==> config.mk <==
export PLATFORM = asap7
export DESIGN_NAME = modexp_arbiter
export DESIGN_NICKNAME = d
export VERILOG_FILES = /design/src/rtl/modexp_arbiter.sv
export SDC_FILE = /design/constraint.sdc
export NUM_CORES = 1
export LEC_CHECK = 0
export ABC_AREA = 1
export BUFFER_PORTS_ARGS = -buffer_cell BUFx4_ASAP7_75t_R
export CAP_MARGIN = 10
export CORE_MARGIN = 0.75
export CORE_UTILIZATION = 35
export CORNER = WC
export CTS_BUF_LIST = BUFx4_ASAP7_75t_R
export DETAILED_ROUTE_END_ITERATION = 7
export HOLD_SLACK_MARGIN = 12.0
export SYNTH_ARGS = -nofsm -noshare
export SYNTH_HDL_FRONTEND = slang
export SYNTH_SLANG_ARGS = --single-unit
==> constraint.sdc <==
# times in ps, capacitances in fF
create_clock -name clk -period 550 [get_ports clk]
set_clock_uncertainty 10 [all_clocks]
set_input_delay 55 -clock clk [delete_from_list [all_inputs] [get_ports clk]]
set_output_delay 55 -clock clk [all_outputs]
set_load 1 [all_outputs]
==> src/rtl/modexp_arbiter.sv <==
// Round-robin arbiter/sequencer that shares one mod_exp unit between keygen, sign_gen and verify.
// Latches the winner's operands, runs mod_exp under a watchdog and returns done/err to the owner.
module modexp_arbiter #(
    parameter int LEN     = 32,
    parameter int N_REQ   = 3,
    parameter int TIMEOUT = 4096
) (
    input  logic                 clk,
    input  logic                 rst,
    input  logic [N_REQ-1:0]     req,
    input  logic [N_REQ*LEN-1:0] req_base,
    input  logic [N_REQ*LEN-1:0] req_exp,
    input  logic [N_REQ*LEN-1:0] req_mod,
    output logic [N_REQ-1:0]     grant,
    output logic [N_REQ-1:0]     done,
    output logic [N_REQ-1:0]     err,
    output logic [LEN-1:0]       result,
    output logic                 busy,
    output logic                 exp_rst,
    output logic                 exp_start,
    output logic [LEN-1:0]       exp_base,
    output logic [LEN-1:0]       exp_exp,
    output logic [LEN-1:0]       exp_mod,
    input  logic [LEN-1:0]       exp_out,
    input  logic                 exp_done
);

    localparam int OW = (N_REQ > 1) ? $clog2(N_REQ) : 1;

    typedef enum logic [1:0] {
        S_IDLE,
        S_LOAD,
        S_RUN,
        S_RESP
    } state_t;

    state_t             r_state;
    logic [OW-1:0]      r_owner;
    logic [OW-1:0]      r_rr_ptr;
    logic [15:0]        r_timer;
    logic [N_REQ-1:0]   r_grant;
    logic [N_REQ-1:0]   r_done;
    logic [N_REQ-1:0]   r_err;
    logic [LEN-1:0]     r_result;
    logic               r_exp_rst;
    logic               r_exp_start;
    logic [LEN-1:0]     r_exp_base;
    logic [LEN-1:0]     r_exp_exp;
    logic [LEN-1:0]     r_exp_mod;

    logic [LEN-1:0]     w_base [N_REQ];
    logic [LEN-1:0]     w_exp  [N_REQ];
    logic [LEN-1:0]     w_mod  [N_REQ];
    logic [OW-1:0]      w_cand [N_REQ];
    logic               w_found;
    logic [OW-1:0]      w_pick;
    logic [N_REQ-1:0]   w_owner_oh;

    // w_cand[gi] is the requester examined gi+1 steps after the last served one
    generate
        for (genvar gi = 0; gi < N_REQ; gi++) begin : g_slice
            assign w_base[gi] = req_base[gi*LEN +: LEN];
            assign w_exp[gi]  = req_exp[gi*LEN +: LEN];
            assign w_mod[gi]  = req_mod[gi*LEN +: LEN];
            assign w_cand[gi] = OW'((int'(r_rr_ptr) + gi + 1) % N_REQ);
        end
    endgenerate

    always_comb begin
        w_found = 1'b0;
        w_pick  = '0;
        for (int k = 0; k < N_REQ; k++) begin
            if (!w_found && req[w_cand[k]]) begin
                w_found = 1'b1;
                w_pick  = w_cand[k];
            end
        end
    end

    assign w_owner_oh = N_REQ'(1) << r_owner;

    always_ff @(posedge clk or negedge rst) begin
        if (!rst) begin
            r_state     <= S_IDLE;
            r_owner     <= '0;
            r_rr_ptr    <= OW'(N_REQ - 1);
            r_timer     <= '0;
            r_grant     <= '0;
            r_done      <= '0;
            r_err       <= '0;
            r_result    <= '0;
            r_exp_rst   <= 1'b1;
            r_exp_start <= 1'b0;
            r_exp_base  <= '0;
            r_exp_exp   <= '0;
            r_exp_mod   <= '0;
        end else begin
            r_done <= '0;
            r_err  <= '0;
            case (r_state)
                S_IDLE: begin
                    r_exp_rst   <= 1'b1;
                    r_exp_start <= 1'b0;
                    r_grant     <= '0;
                    if (w_found) begin
                        r_owner    <= w_pick;
                        r_grant    <= N_REQ'(1) << w_pick;
                        r_exp_base <= w_base[w_pick];
                        r_exp_exp  <= w_exp[w_pick];
                        r_exp_mod  <= w_mod[w_pick];
                        r_timer    <= '0;
                        r_state    <= S_LOAD;
                    end
                end
                S_LOAD: begin
                    r_exp_rst   <= 1'b0;
                    r_exp_start <= 1'b1;
                    r_timer     <= '0;
                    r_state     <= S_RUN;
                end
                S_RUN: begin
                    // completion outranks both abort and watchdog in the same cycle
                    if (exp_done) begin
                        r_result    <= exp_out;
                        r_done      <= w_owner_oh;
                        r_exp_start <= 1'b0;
                        r_state     <= S_RESP;
                    end else if (!req[r_owner]) begin
                        r_exp_rst   <= 1'b1;
                        r_exp_start <= 1'b0;
                        r_grant     <= '0;
                        r_state     <= S_IDLE;
                    end else if (r_timer == 16'(TIMEOUT - 1)) begin
                        r_err       <= w_owner_oh;
                        r_exp_rst   <= 1'b1;
                        r_exp_start <= 1'b0;
                        r_grant     <= '0;
                        r_rr_ptr    <= r_owner;
                        r_state     <= S_IDLE;
                    end else begin
                        r_timer <= r_timer + 16'd1;
                    end
                end
                S_RESP: begin
                    r_grant   <= '0;
                    r_rr_ptr  <= r_owner;
                    r_exp_rst <= 1'b1;
                    r_state   <= S_IDLE;
                end
                default: r_state <= S_IDLE;
            endcase
        end
    end

    assign grant     = r_grant;
    assign done      = r_done;
    assign err       = r_err;
    assign result    = r_result;
    assign busy      = (r_state != S_IDLE);
    assign exp_rst   = r_exp_rst;
    assign exp_start = r_exp_start;
    assign exp_base  = r_exp_base;
    assign exp_exp   = r_exp_exp;
    assign exp_mod   = r_exp_mod;

endmodule

Yosys cells after proc, flatten, opt, wreduce, memory -nomap -nowiden:

Cells that the tools add are included.

* bits in registers: 161
* bits of input ports: 326
* output and inout port bits: 140
* logic and storage cells: 114

* $add $sub $neg: 5
* div/mod/pow operators: 3
* magnitude comparators: 5
* equal/unequal tests: 11
* shifts and indexed selects: 2
* mux-type cells: 56
* bitwise gates (word level): 1
* reductions and logical operators: 18

Operators with widths (count)
* binary-select mux 32 bit (select 2 bit): 3
* 2-to-1 mux 32 bit: 6
* modulo 32 x 3 -> 32 bit, second input constant: 3
* 2-to-1 mux 16 bit: 4
* one-hot mux 16 bit (3 select lines): 1
* 2-to-1 mux 3 bit: 10
* 2-to-1 mux 2 bit: 10
* adder 16 x 1 -> 16 bit, second input constant: 1
* equality test 16 x 12 -> 1 bit, second input constant: 1
* 2-to-1 mux 1 bit: 13
* < comparator 2 x 3 -> 1 bit, second input constant: 4
* inequality test 2 bit, second input constant: 5
* AND reduction 2 bit: 5
* one-hot mux 3 bit (3 select lines): 1
* adder 3 x 1 -> 4 bit, second input constant: 2
* binary-select mux 1 bit (select 2 bit): 4
* one-hot mux 2 bit (4 select lines): 1
* one-hot mux 1 bit (3 select lines): 2
* nonzero test 3 bit: 2
* << shifter 1 x 2 -> 3 bit, first input constant: 2
* AND reduction 5 bit: 1
* equality test 2 bit, second input constant: 2
* inequality test 4 bit, second input constant: 1
* one-hot mux 2 bit (2 select lines): 1
* other kinds (13): 16

Logic depth before layout (Yosys ltp):

Gate-level depths: netlist of the first run.

* depth in word-level cells: 15
* gate-level depth with buffers: 14
* mapped depth without buffers: 10

Worst setup path before layout of the first run:

Ideal clock, no wire load.

* path type: register to register
* from: register r_timer[0]
* to: register r_timer[13]
* setup time: 39.1 ps
* arrival: 454.7 ps
* data required time: 500.9 ps
* setup slack: 46.1 ps
* cell stages (with the launch flop): 12
* cell sequence: DFFASRHQNx1 > NOR2x1 > NAND2x1 > NOR2x1 > AND2x2 > NAND2x1 > NAND2x1 > INVx1 > OAI21x1 > BUFx3 > NAND2x1 > OAI21x1

* word-level cells in the longest chain between the ends: 5

RTL lines
* from (decl): RTL line 40 `logic [15:0] r_timer;`
* from (signal assigned): RTL line 141 `r_timer <= r_timer + 16'd1;`
* adder 16 x 1 -> 16 bit: RTL line 141
* 2-to-1 mux 16 bit: RTL line 133 `end else if (r_timer == 16'(TIMEOUT - 1)) begin`
* 2-to-1 mux 16 bit: RTL line 128 `end else if (!req[r_owner]) begin`
* 2-to-1 mux 16 bit: RTL line 123 `if (exp_done) begin`
* one-hot mux 16 bit (3 select lines): RTL line 100 `case (r_state)`

Parallel ways exist; a longest one is shown, timed or not. The select of a mux whose other input is x is not followed.
A chain may end at the register's enable or synchronous reset.

Worst setup path in the final report of the first run:

* from: register r_rr_ptr[0]
* to: register r_exp_exp[2], in the netlist exp_exp[2]

* word-level cells in the longest chain between the ends: 15

RTL lines
* from (decl): RTL line 39 `logic [OW-1:0] r_rr_ptr;`
* from (signal assigned): RTL line 86 `r_rr_ptr <= OW'(N_REQ - 1);`
* from (signal assigned): RTL line 138 `r_rr_ptr <= r_owner;`
* from (signal assigned): RTL line 146 `r_rr_ptr <= r_owner;`
* branches (longest 15 deep; another with modulo 32 x 3 -> 32 bit)
* to (signal assigned): RTL line 109 `r_exp_exp <= w_exp[w_pick];`
* to (decl): RTL line 48 `logic [LEN-1:0] r_exp_exp;`

Several ways; the timed one is not identified. The select of a mux whose other input is x is not followed.

==> impl_metrics.tcl, run 1 <==
set metrics [dict create \
    status "finished, final reports clean" \
    use_m2_pct 24.6 \
    finalHoldWorstSlack_ps 20.6 \
    cts_made_buffers 17 \
    p_leak_nw 3140 \
    hp-class "primary input to flip-flop" \
    cp_max_fo 13 \
    grt_util_m3_pct 23.1 \
    syn_area_um2 165 \
    antenna_cells 0 \
    total_power_mw 2.12 \
    crit_top_cell "NAND2x1" \
    cts_tree "done" \
    rsz0062_at_grt "yes" \
    drtIter0Drc 170 \
    final_cells 2923 \
    critPathRequiredTime_ps 627 \
    postRouteAntennaNets 0 \
    holdCritStartpoint "req_exp[14]" \
    cts.sinks 161 \
    synth.largest_area_cell "DFFASRHQNx1" \
    worstMarginPinSlew_ps 200 \
    max-slew-margin-rel_pct 37.5 \
    timing.final.crit_share_pct 99.5 \
    fmax_mhz 1830 \
    ys_ff_latch 161 \
    holdPathEnd "exp_exp[14]$_DFFE_PN0P_" \
    clockBufferDepth 2 \
    drv_cap 0 \
    row_count 80 \
    gp_congestion 0.583 \
    ctsRootBufferMaster "BUFx4" \
    synth_cells 1316 \
    irDropWorstVdd_v 0.00414 \
    rr_endpoint "exp_exp[2]$_DFFE_PN0P_" \
    syn_to_final_growth_pct 74.5 \
    ys_warn_count 1 \
    core_um2 469 \
    startpoint_type "flip-flop" \
    synth_area_leaders "DFFASRHQNx1 (37%), NOR2x1 (11%), NAND3x1 (9.9%)" \
    fin_crit_ps 547 \
    timing.rr.start "r_rr_ptr[0]$_DFFE_PN0P_" \
    grt_overflow_total 0 \
    die_area_um2 539 \
    whs_path_depth 6 \
    drcViolationCount 0 \
    final.setup.tns_ps 0 \
    setup-violations-final 0 \
    synth_top_area_share_pct 36.9 \
    r2r_setup_slack_ps 3 \
    wirelength_um 5740 \
    synthFlopType "DFFASRHQNx1" \
    portBuffers 465 \
    crit_type "flip-flop to flip-flop" \
    drt-wirelength-per-cell_um 1.96 \
    grt_use_total_pct 11.4 \
    grt_pass1_wl_um 7770 \
    clk_pin_slew_ps 41 \
    fin_nets 3080 \
    grt_max_degree 71 \
    async_reset_ff_share_pct 100 \
    nFillCells 2227 \
    m4_usage_pct 3.43 \
    seq_area_um2 61.0 \
    vias_per_cell 6.01 \
    multi_input_area_um2 86.1 \
    fin_area_um2 288 \
    cp_slowest_cell "DFFASRHQNx1" \
    worstPathArrival_ps 624 \
    rr_worst_depth 13 \
    drt_pre_antenna_iters 5 \
    cts_max_level 4 \
    grt-busiest-layer "M2" \
    io_pins 466 \
    place_hpwl_um 3780 \
    slew_violations 0 \
    post_dp_cell_area_um2 224 \
    ys_seq_area_share_pct 36.9 \
    dp.cells 2082 \
    start_util_pct 35.2 \
    dieWidth_um 23.2 \
    grt_pass1_vias 15287 \
    clk_latency_ps 119 \
    path_cells "BUFx3 -> INVx3 -> NAND2x1 -> NAND3x1 -> NAND2x1 -> NOR2x1 -> AOI21x1 -> BUFx6f -> BUFx10 -> BUFx6f -> NAND3x1 -> NAND2x1 -> OAI21x1" \
    hold_viol 0 \
    die_y_um 23.2 \
    dr_total_vias 17557 \
    synthDistinctLibCells 31 \
    drive_gt1_share_pct 50.8 \
    crit_path_end_kind "flip-flop" \
    synth.avg_cell_area_um2 0.126 \
    slowest_delay_ps 106 \
    p_per_area_mw_per_mm2 7360 \
]
==> cell families after synthesis <==
| family | after synthesis | synth area share [%] |
|---|---|---|
| other | 1 | 0.0265 |
| AOI/OAI and AO/OA | 274 | 18.6 |
| and+or+nand+nor | 524 | 32.5 |
| xor gates and xnor gates | 5 | 0.485 |
| DFF | 161 | 36.9 |
| buffers and inverters | 351 | 11.5 |
==> stage by stage <==
step                setup slack [ps]  utilization [%]
global placement                8.00             47.8
global route                   -11.3             61.5
finish                          2.86             61.5
floorplan                       46.1                -
detailed placement             -2.72             47.8
CTS                          -0.0842             55.0
==> Yosys cell counts, drive strengths merged (4+ instances only) <==
| library cell | n |
|---|---|
| DFFASRHQN | 161 |
| OAI21 | 120 |
| NAND3 | 102 |
| AOI21 | 104 |
| BUF | 81 |
| NAND2 | 144 |
| INV | 270 |
| AND4 | 4 |
| NOR2 | 210 |
| OR3 | 4 |
| AO21 | 45 |
| XOR2 | 5 |
| AND2 | 13 |
| AND3 | 42 |
==> final cells by class <==
type	instances	area share, %
sequential	161	21.2
tie	161	2.44
timing repair buffer	1339	39.9
timing repair inverter	1	0.0354
clock inverter	9	0.207
inverter	270	4.16
clock buffer	19	0.672
tap	160	1.62
multi-input combinational	803	29.8
==> power breakdown <==
group          internal, mW  switching (mW)
Sequential            0.436          0.0797
Clock                0.0527          0.0947
Combinational         0.693           0.763
==> cell usage in the layout, fill, tap and decap left out, types with 2 or more instances in the layout <==
master | Yosys | routed
BUFx2 | 51 | 830
BUFx4 | 0 | 483
INVx1 | 265 | 265
NOR2x1 | 209 | 209
DFFASRHQNx1 | 161 | 161
TIEHIx1 | 1 | 161
NAND2x1 | 143 | 143
OAI21x1 | 120 | 120
AOI21x1 | 104 | 104
NAND3x1 | 102 | 95
AO21x1 | 45 | 45
AND3x1 | 42 | 42
BUFx6f | 8 | 21
AND2x2 | 13 | 13
NAND3x2 | 0 | 7
BUFx12f | 1 | 7
INVx2 | 1 | 6
BUFx3 | 19 | 6
INVx3 | 3 | 5
XOR2x2 | 5 | 5
OR3x1 | 4 | 4
AND4x1 | 4 | 4
OA21x2 | 3 | 3
BUFx8 | 0 | 3
BUFx4f | 2 | 3
BUFx5 | 0 | 3
INVx4 | 1 | 2
NOR3x1 | 2 | 2
BUFx10 | 0 | 2
==> per-layer routing <==
| metal | wire length [µm] | part of all wire, % | vias to the layer above |
|---|---|---|---|
| M7 | 0 | 0 | - |
| M6 | 0 | 0 | 0 |
| M5 | 295 | 5.1 | 2 |
| M4 | 629 | 11 | 302 |
| M3 | 2930 | 51 | 1243 |
| M2 | 1880 | 33 | 9257 |
| M1 | - | - | 6753 |
==> what timing repair did <==
| action | CTS | global route |
|---|---|---|
| hold buffers | 423 | 378 |
| setup buffers | 0 | 11 |
| endpoints found under the setup margin | 36 | 98 |
| pin swaps | 0 | 4 |
| endpoints found under the hold margin | 200 | 96 |
| gates cloned | 0 | 1 |
==> state kept, by name, indices dropped and copies added (netlist names) <==
register	cells
r_owner	2
done	3
exp_base	32
exp_exp	32
r_state	2
err	3
exp_start	1
r_rr_ptr	2
result	32
grant	3
r_timer	16
exp_mod	32
exp_rst	1
==> how the worst max path moves through the flow <==
stage	startpoint	to	slack, ps	cells after the start
floorplan	r_timer[0]$_DFFE_PN0P_	r_timer[13]$_DFFE_PN0P_	46	11
global placement	r_rr_ptr[0]$_DFFE_PN0P_	exp_base[13]$_DFFE_PN0P_	8	11
detailed placement	r_rr_ptr[0]$_DFFE_PN0P_	exp_base[8]$_DFFE_PN0P_	-3	11
CTS	r_rr_ptr[0]$_DFFE_PN0P_	exp_exp[16]$_DFFE_PN0P_	-0.08	11
global route	r_rr_ptr[0]$_DFFE_PN0P_	exp_exp[2]$_DFFE_PN0P_	-11	13
finish	r_rr_ptr[0]$_DFFE_PN0P_	exp_exp[2]$_DFFE_PN0P_	3	13
==> critical path, delay by kind of cell (launching register included) <==
family	cells	cell delay [ps]
and+or+nand+nor	6	153
AOI/OAI and AO/OA	2	49
DFF	1	106
buffers and inverters	5	183
Note: power is estimated with default switching activity, not from simulation.
==> run 2, diff against run 1 <==
SETUP_SLACK_MARGIN = 20.0   (was not set)
==> run 2 against run 1 <==
  * Total power is 1.9% higher
  * Global-route usage hardly changed
  * Cell count is 0.68% higher
  * Critical path type unchanged
==> impl_metrics.tcl, run 2 (same netlist as run 1, synthesis figures left out) <==
set metrics [dict create \
    p_leak_nw 3220 \
    worstMarginPinSlew_ps 201 \
    grt_max_degree 71 \
    fin_area_um2 292 \
    setup-violations-final 0 \
    cts.sinks 161 \
    core_um2 469 \
    multi_input_area_um2 86.3 \
    status "finished, final reports clean" \
    clockBufferDepth 2 \
    slew_violations 0 \
    cp_max_fo 16 \
    fin_crit_ps 529 \
    grt_pass1_wl_um 7800 \
    r2r_setup_slack_ps 21 \
    drt_pre_antenna_iters 4 \
    die_y_um 23.2 \
    dieWidth_um 23.2 \
    holdPathEnd "exp_exp[14]$_DFFE_PN0P_" \
    crit_type "flip-flop to flip-flop" \
    critPathRequiredTime_ps 627 \
    start_util_pct 35.2 \
    io_pins 466 \
    grt_use_total_pct 11.4 \
    max-slew-margin-rel_pct 37.3 \
    dr_total_vias 17840 \
    grt_overflow_total 0 \
    wirelength_um 5890 \
    rr_endpoint "exp_exp[9]$_DFFE_PN0P_" \
    place_hpwl_um 3780 \
    antenna_cells 0 \
    crit_path_end_kind "flip-flop" \
    startpoint_type "flip-flop" \
    drv_cap 0 \
    die_area_um2 539 \
    whs_path_depth 6 \
    cts_tree "done" \
    hold_viol 0 \
    p_per_area_mw_per_mm2 7410 \
    fin_nets 3100 \
    postRouteAntennaNets 0 \
    hp-class "primary input to flip-flop" \
    holdCritStartpoint "req_exp[14]" \
    timing.final.crit_share_pct 96.1 \
    cts_made_buffers 17 \
    irDropWorstVdd_v 0.00414 \
    fmax_mhz 1890 \
    nFillCells 2206 \
    final_common_cell "BUFx2" \
    worstPathArrival_ps 605 \
    gp_congestion 0.583 \
    clk_pin_slew_ps 39 \
    drcViolationCount 0 \
    rsz0062_at_grt "yes" \
    seq_area_um2 61.0 \
    ctsRootBufferMaster "BUFx4" \
    drtIter0Drc 213 \
    row_count 80 \
    rr_worst_depth 12 \
    clk_latency_ps 118 \
    post_dp_cell_area_um2 224 \
    drt-wirelength-per-cell_um 2.00 \
    vias_per_cell 6.06 \
    dp_slack_ps -2.72 \
    portBuffers 465 \
    syn_to_final_growth_pct 76.5 \
    drive_gt1_share_pct 51.3 \
    timing.rr.start "r_rr_ptr[1]$_DFFE_PN1P_" \
    grt_pass1_vias 15341 \
    cts_max_level 4 \
    timing.final.ws_setup_ps 21.4 \
    layout_common_cells "BUFx2 (842), BUFx4 (483), INVx1 (263)" \
]
run 2: cell type report:
type                    instances  area share (%)
repair buffers               1359            40.5
clock inverters                 9           0.205
repair inverters                1          0.0300
clock buffers                  19           0.665
multi-input cells             803            29.6
well taps                     160            1.60
flip-flops and latches        161            20.9
tie cells                     161            2.41
inverters                     270            4.13
run 2: where the power goes:
part | total [mW] | internal (mW) | switching [mW]
sequential | 0.516 | 0.436 | 0.0791
combinational | 1.50 | 0.721 | 0.775
clock | 0.147 | 0.0527 | 0.0946
run 2: metrics by stage:
stage | utilization (%) | TNS (ps) | cells | power, mW | hold WS [ps]
floorplan | - | 0 | 1476 | 1.40 | 2.16
global placement | 47.8 | 0 | 2082 | 1.78 | 73.0
detailed placement | 47.8 | -11.9 | 2082 | 1.79 | 73.3
CTS | 55.2 | 0 | 2538 | 2.04 | -43.5
global route | 62.2 | 0 | 2943 | 2.25 | 11.7
finish | 62.2 | 0 | 2943 | 2.16 | 19.8
run 2: repair_timing:
item                                    4_1_cts  5_1_grt
endpoints found under the setup margin       96      113
setup buffers                                 4       30
hold buffers                                424      370
hold endpoints to repair                    200       96
pin swaps                                     1        6
gates cloned                                  0        5
run 2: metal layers:
| metal | GRT usage (%) | wire, µm | up-vias |
|---|---|---|---|
| M1 | - | - | 6793 |
| M2 | 24.6 | 1940 | 9446 |
| M3 | 23.2 | 3000 | 1297 |
| M4 | 3.64 | 622 | 304 |
| M5 | 4.69 | 328 | 0 |
| M6 | 0 | 0 | 0 |
| M7 | 0 | 0 | - |
run 2: worst max path at each step:
stage / startpoint / to / slack [ps] / cells past startpoint
after floorplan: r_timer[0]$_DFFE_PN0P_ / r_timer[13]$_DFFE_PN0P_ / 46 / 11
final: r_rr_ptr[1]$_DFFE_PN1P_ / exp_exp[9]$_DFFE_PN0P_ / 21 / 12
after global routing: r_rr_ptr[0]$_DFFE_PN0P_ / exp_exp[2]$_DFFE_PN0P_ / 9 / 13
after detailed placement: r_rr_ptr[0]$_DFFE_PN0P_ / exp_base[8]$_DFFE_PN0P_ / -3 / 11
after CTS: r_rr_ptr[1]$_DFFE_PN1P_ / exp_mod[21]$_DFFE_PN0P_ / 17 / 11
after global placement: r_rr_ptr[0]$_DFFE_PN0P_ / exp_base[13]$_DFFE_PN0P_ / 8 / 11
run 2: worst max-delay path, cell delays in order (launching register included):
cell and delay (ps):
DFFASRHQNx1 120, BUFx2 51, NAND3x1 29, NAND2x1 21, NOR2x1 20, NOR2x1 27, NAND2x1 30, NAND2x1 28
NOR2x2 32, BUFx12f 37, BUFx2 44, NAND2x1 19, OAI21x1 19
==> run 3, diff against run 2 <==
clock period = 660 ps   (was 550 ps; I/O delays follow)
==> run 3 against run 2 <==
  * Routed wire length is 14% lower
  * Count of clock-buffer cells in the layout down 1
  * Hold slack improved by 6.2 ps
  * Via count fell by 12%
  * Utilization fell by 6.7 points
  * Setup slack better by 15 ps
  * Total power is 19% lower
  * Critical path depth unchanged
  * Cell area fell by 11%
  * Register-to-register slack better by 15 ps
  * First-iteration DRC count decreased by 5.6%
  * Largest cell class unchanged
  * Largest power group unchanged
==> impl_metrics.tcl, run 3 (same netlist as run 1, synthesis figures left out) <==
set metrics [dict create \
    routedLengthm2_um 1750 \
    die_y_um 23.2 \
    clockBufferDepth 2 \
    drive_gt1_share_pct 43.5 \
    routed-wl-m3_um 2420 \
    crit_type "flip-flop to flip-flop" \
    antenna_cells 0 \
    syn_to_final_growth_pct 57.4 \
    cts_made_buffers 17 \
    drt_pre_antenna_iters 4 \
    timing.final.ws_setup_ps 36.9 \
    critPathRequiredTime_ps 740 \
    grt_pass1_wl_um 7780 \
    status "finished, final reports clean" \
    setup-violations-final 0 \
    die_area_um2 539 \
    clk_latency_ps 118 \
    drv_cap 0 \
    grt_max_degree 71 \
    gp_congestion 0.586 \
    row_count 80 \
    dr_total_vias 15627 \
    post-route-util_pct 55.5 \
    fmax_mhz 1600 \
    fin_nets 2730 \
    start_util_pct 35.2 \
    hold_viol 0 \
    drtIter0Drc 201 \
    wirelength_um 5090 \
    dp.cells 2062 \
    drcViolationCount 0 \
    ctsRootBufferMaster "BUFx4" \
    vias_per_cell 6.06 \
    startpoint_type "flip-flop" \
    slew_violations 0 \
    irDropWorstVdd_v 0.00364 \
    portBuffers 465 \
    endpoint "exp_exp[15]$_DFFE_PN0P_" \
    total_power_mw 1.75 \
    final.setup.tns_ps 0 \
    worstPathArrival_ps 703 \
    p_per_area_mw_per_mm2 6740 \
    timing.rr.start "r_rr_ptr[1]$_DFFE_PN1P_" \
    grt_overflow_total 0 \
    cts_tree "done" \
    worstMarginPinSlew_ps 303 \
    dieWidth_um 23.2 \
    max-slew-margin-rel_pct 5.23 \
    grt_pass1_vias 15287 \
    core_um2 469 \
    drt-wirelength-per-cell_um 1.97 \
    cts_max_level 4 \
    rr_worst_depth 12 \
    worstSetupStartpoint "r_rr_ptr[1]$_DFFE_PN1P_" \
    timing.final.crit_share_pct 94.4 \
    cts.sinks 161 \
    postRouteAntennaNets 0 \
    fin_crit_ps 623 \
    cp_max_fo 30 \
    layout_common_cells "BUFx2 (497), BUFx4 (482), INVx1 (265)" \
    rr_endpoint "exp_exp[15]$_DFFE_PN0P_" \
    hp-class "primary input to flip-flop" \
    io_pins 466 \
    rsz0062_at_grt "no" \
    grt_use_total_pct 11.4 \
    final_cells 2577 \
    r2r_setup_slack_ps 37 \
    crit_path_end_kind "flip-flop" \
    nFillCells 2563 \
    dp_slack_ps 61.0 \
    p_leak_nw 2750 \
    final_common_cell "BUFx2" \
    place_hpwl_um 3680 \
    dr_wl_m4_um 577 \
    holdCritStartpoint "req_base[40]" \
    clk_pin_slew_ps 44 \
]
run 3: worst min path at each step:
stage	cells after the start	end	slack, ps
2_1_floorplan	0	exp_rst$_DFFE_PN1P_	13
3_3_place_gp	1	exp_rst$_DFFE_PN1P_	73
3_5_place_dp	1	exp_rst$_DFFE_PN1P_	74
4_1_cts	4	exp_mod[20]$_DFFE_PN0P_	-5
5_1_grt	5	exp_base[13]$_DFFE_PN0P_	12
6_report	5	exp_base[8]$_DFFE_PN0P_	26
run 3: layer usage:
metal  up-vias  share of wire [%]  global-route usage [%]
M1        6063                  -                       -
M5           4                6.6                    4.93
M2        8292                 34                    24.1
M4         291                 11                    4.24
M3         977                 48                    22.8
M6           0                  0                       0
M7           -                  0                       0
run 3: critical path: stages (launching register included):
cell	delay, ps
DFFASRHQNx1	134
INVx4	35
NAND2x1	27
NAND3x1	29
NAND2x1	21
NOR2x1	26
AOI21x1	31
BUFx6f	66
BUFx6f	70
NAND3x1	42
NAND2x1	26
OAI21x1	21
BUFx2	30
run 3: power breakdown:
| group | total [mW] | leakage (nW) | switching, mW | internal [mW] |
|---|---|---|---|---|
| Combinational | 1.20 | 2340 | 0.623 | 0.571 |
| Sequential | 0.429 | 364 | 0.0647 | 0.364 |
| Clock | 0.127 | 42.8 | 0.0834 | 0.0439 |
| Total | 1.75 | 2750 | 0.771 | 0.979 |
run 3: area by class of cell:
type | instances | area, µm² | area share, %
Clock buffer | 18 | 1.84 | 0.706
Multi-Input combinational cell | 803 | 85.2 | 32.7
Clock inverter | 14 | 0.948 | 0.364
Tie cell | 161 | 7.04 | 2.71
Tap cell | 160 | 4.67 | 1.79
Inverter | 270 | 12.0 | 4.61
Sequential cell | 161 | 61.0 | 23.5
Timing Repair Buffer | 990 | 87.5 | 33.6
run 3: per-stage QoR:
stage | hold WS [ps] | cell area, µm²
2_1_floorplan | 13.2 | 172
3_3_place_gp | 73.5 | 222
3_5_place_dp | 74.0 | 222
4_1_cts | -5.38 | 255
5_1_grt | 12.0 | 260
6_report | 26.0 | 260
run 3: repair_timing:
| item | in CTS | in global routing |
|---|---|---|
| endpoints found under the setup margin | 0 | 79 |
| setup buffers | 0 | 2 |
| endpoints found under the hold margin | 200 | 61 |
| hold buffers | 420 | 61 |
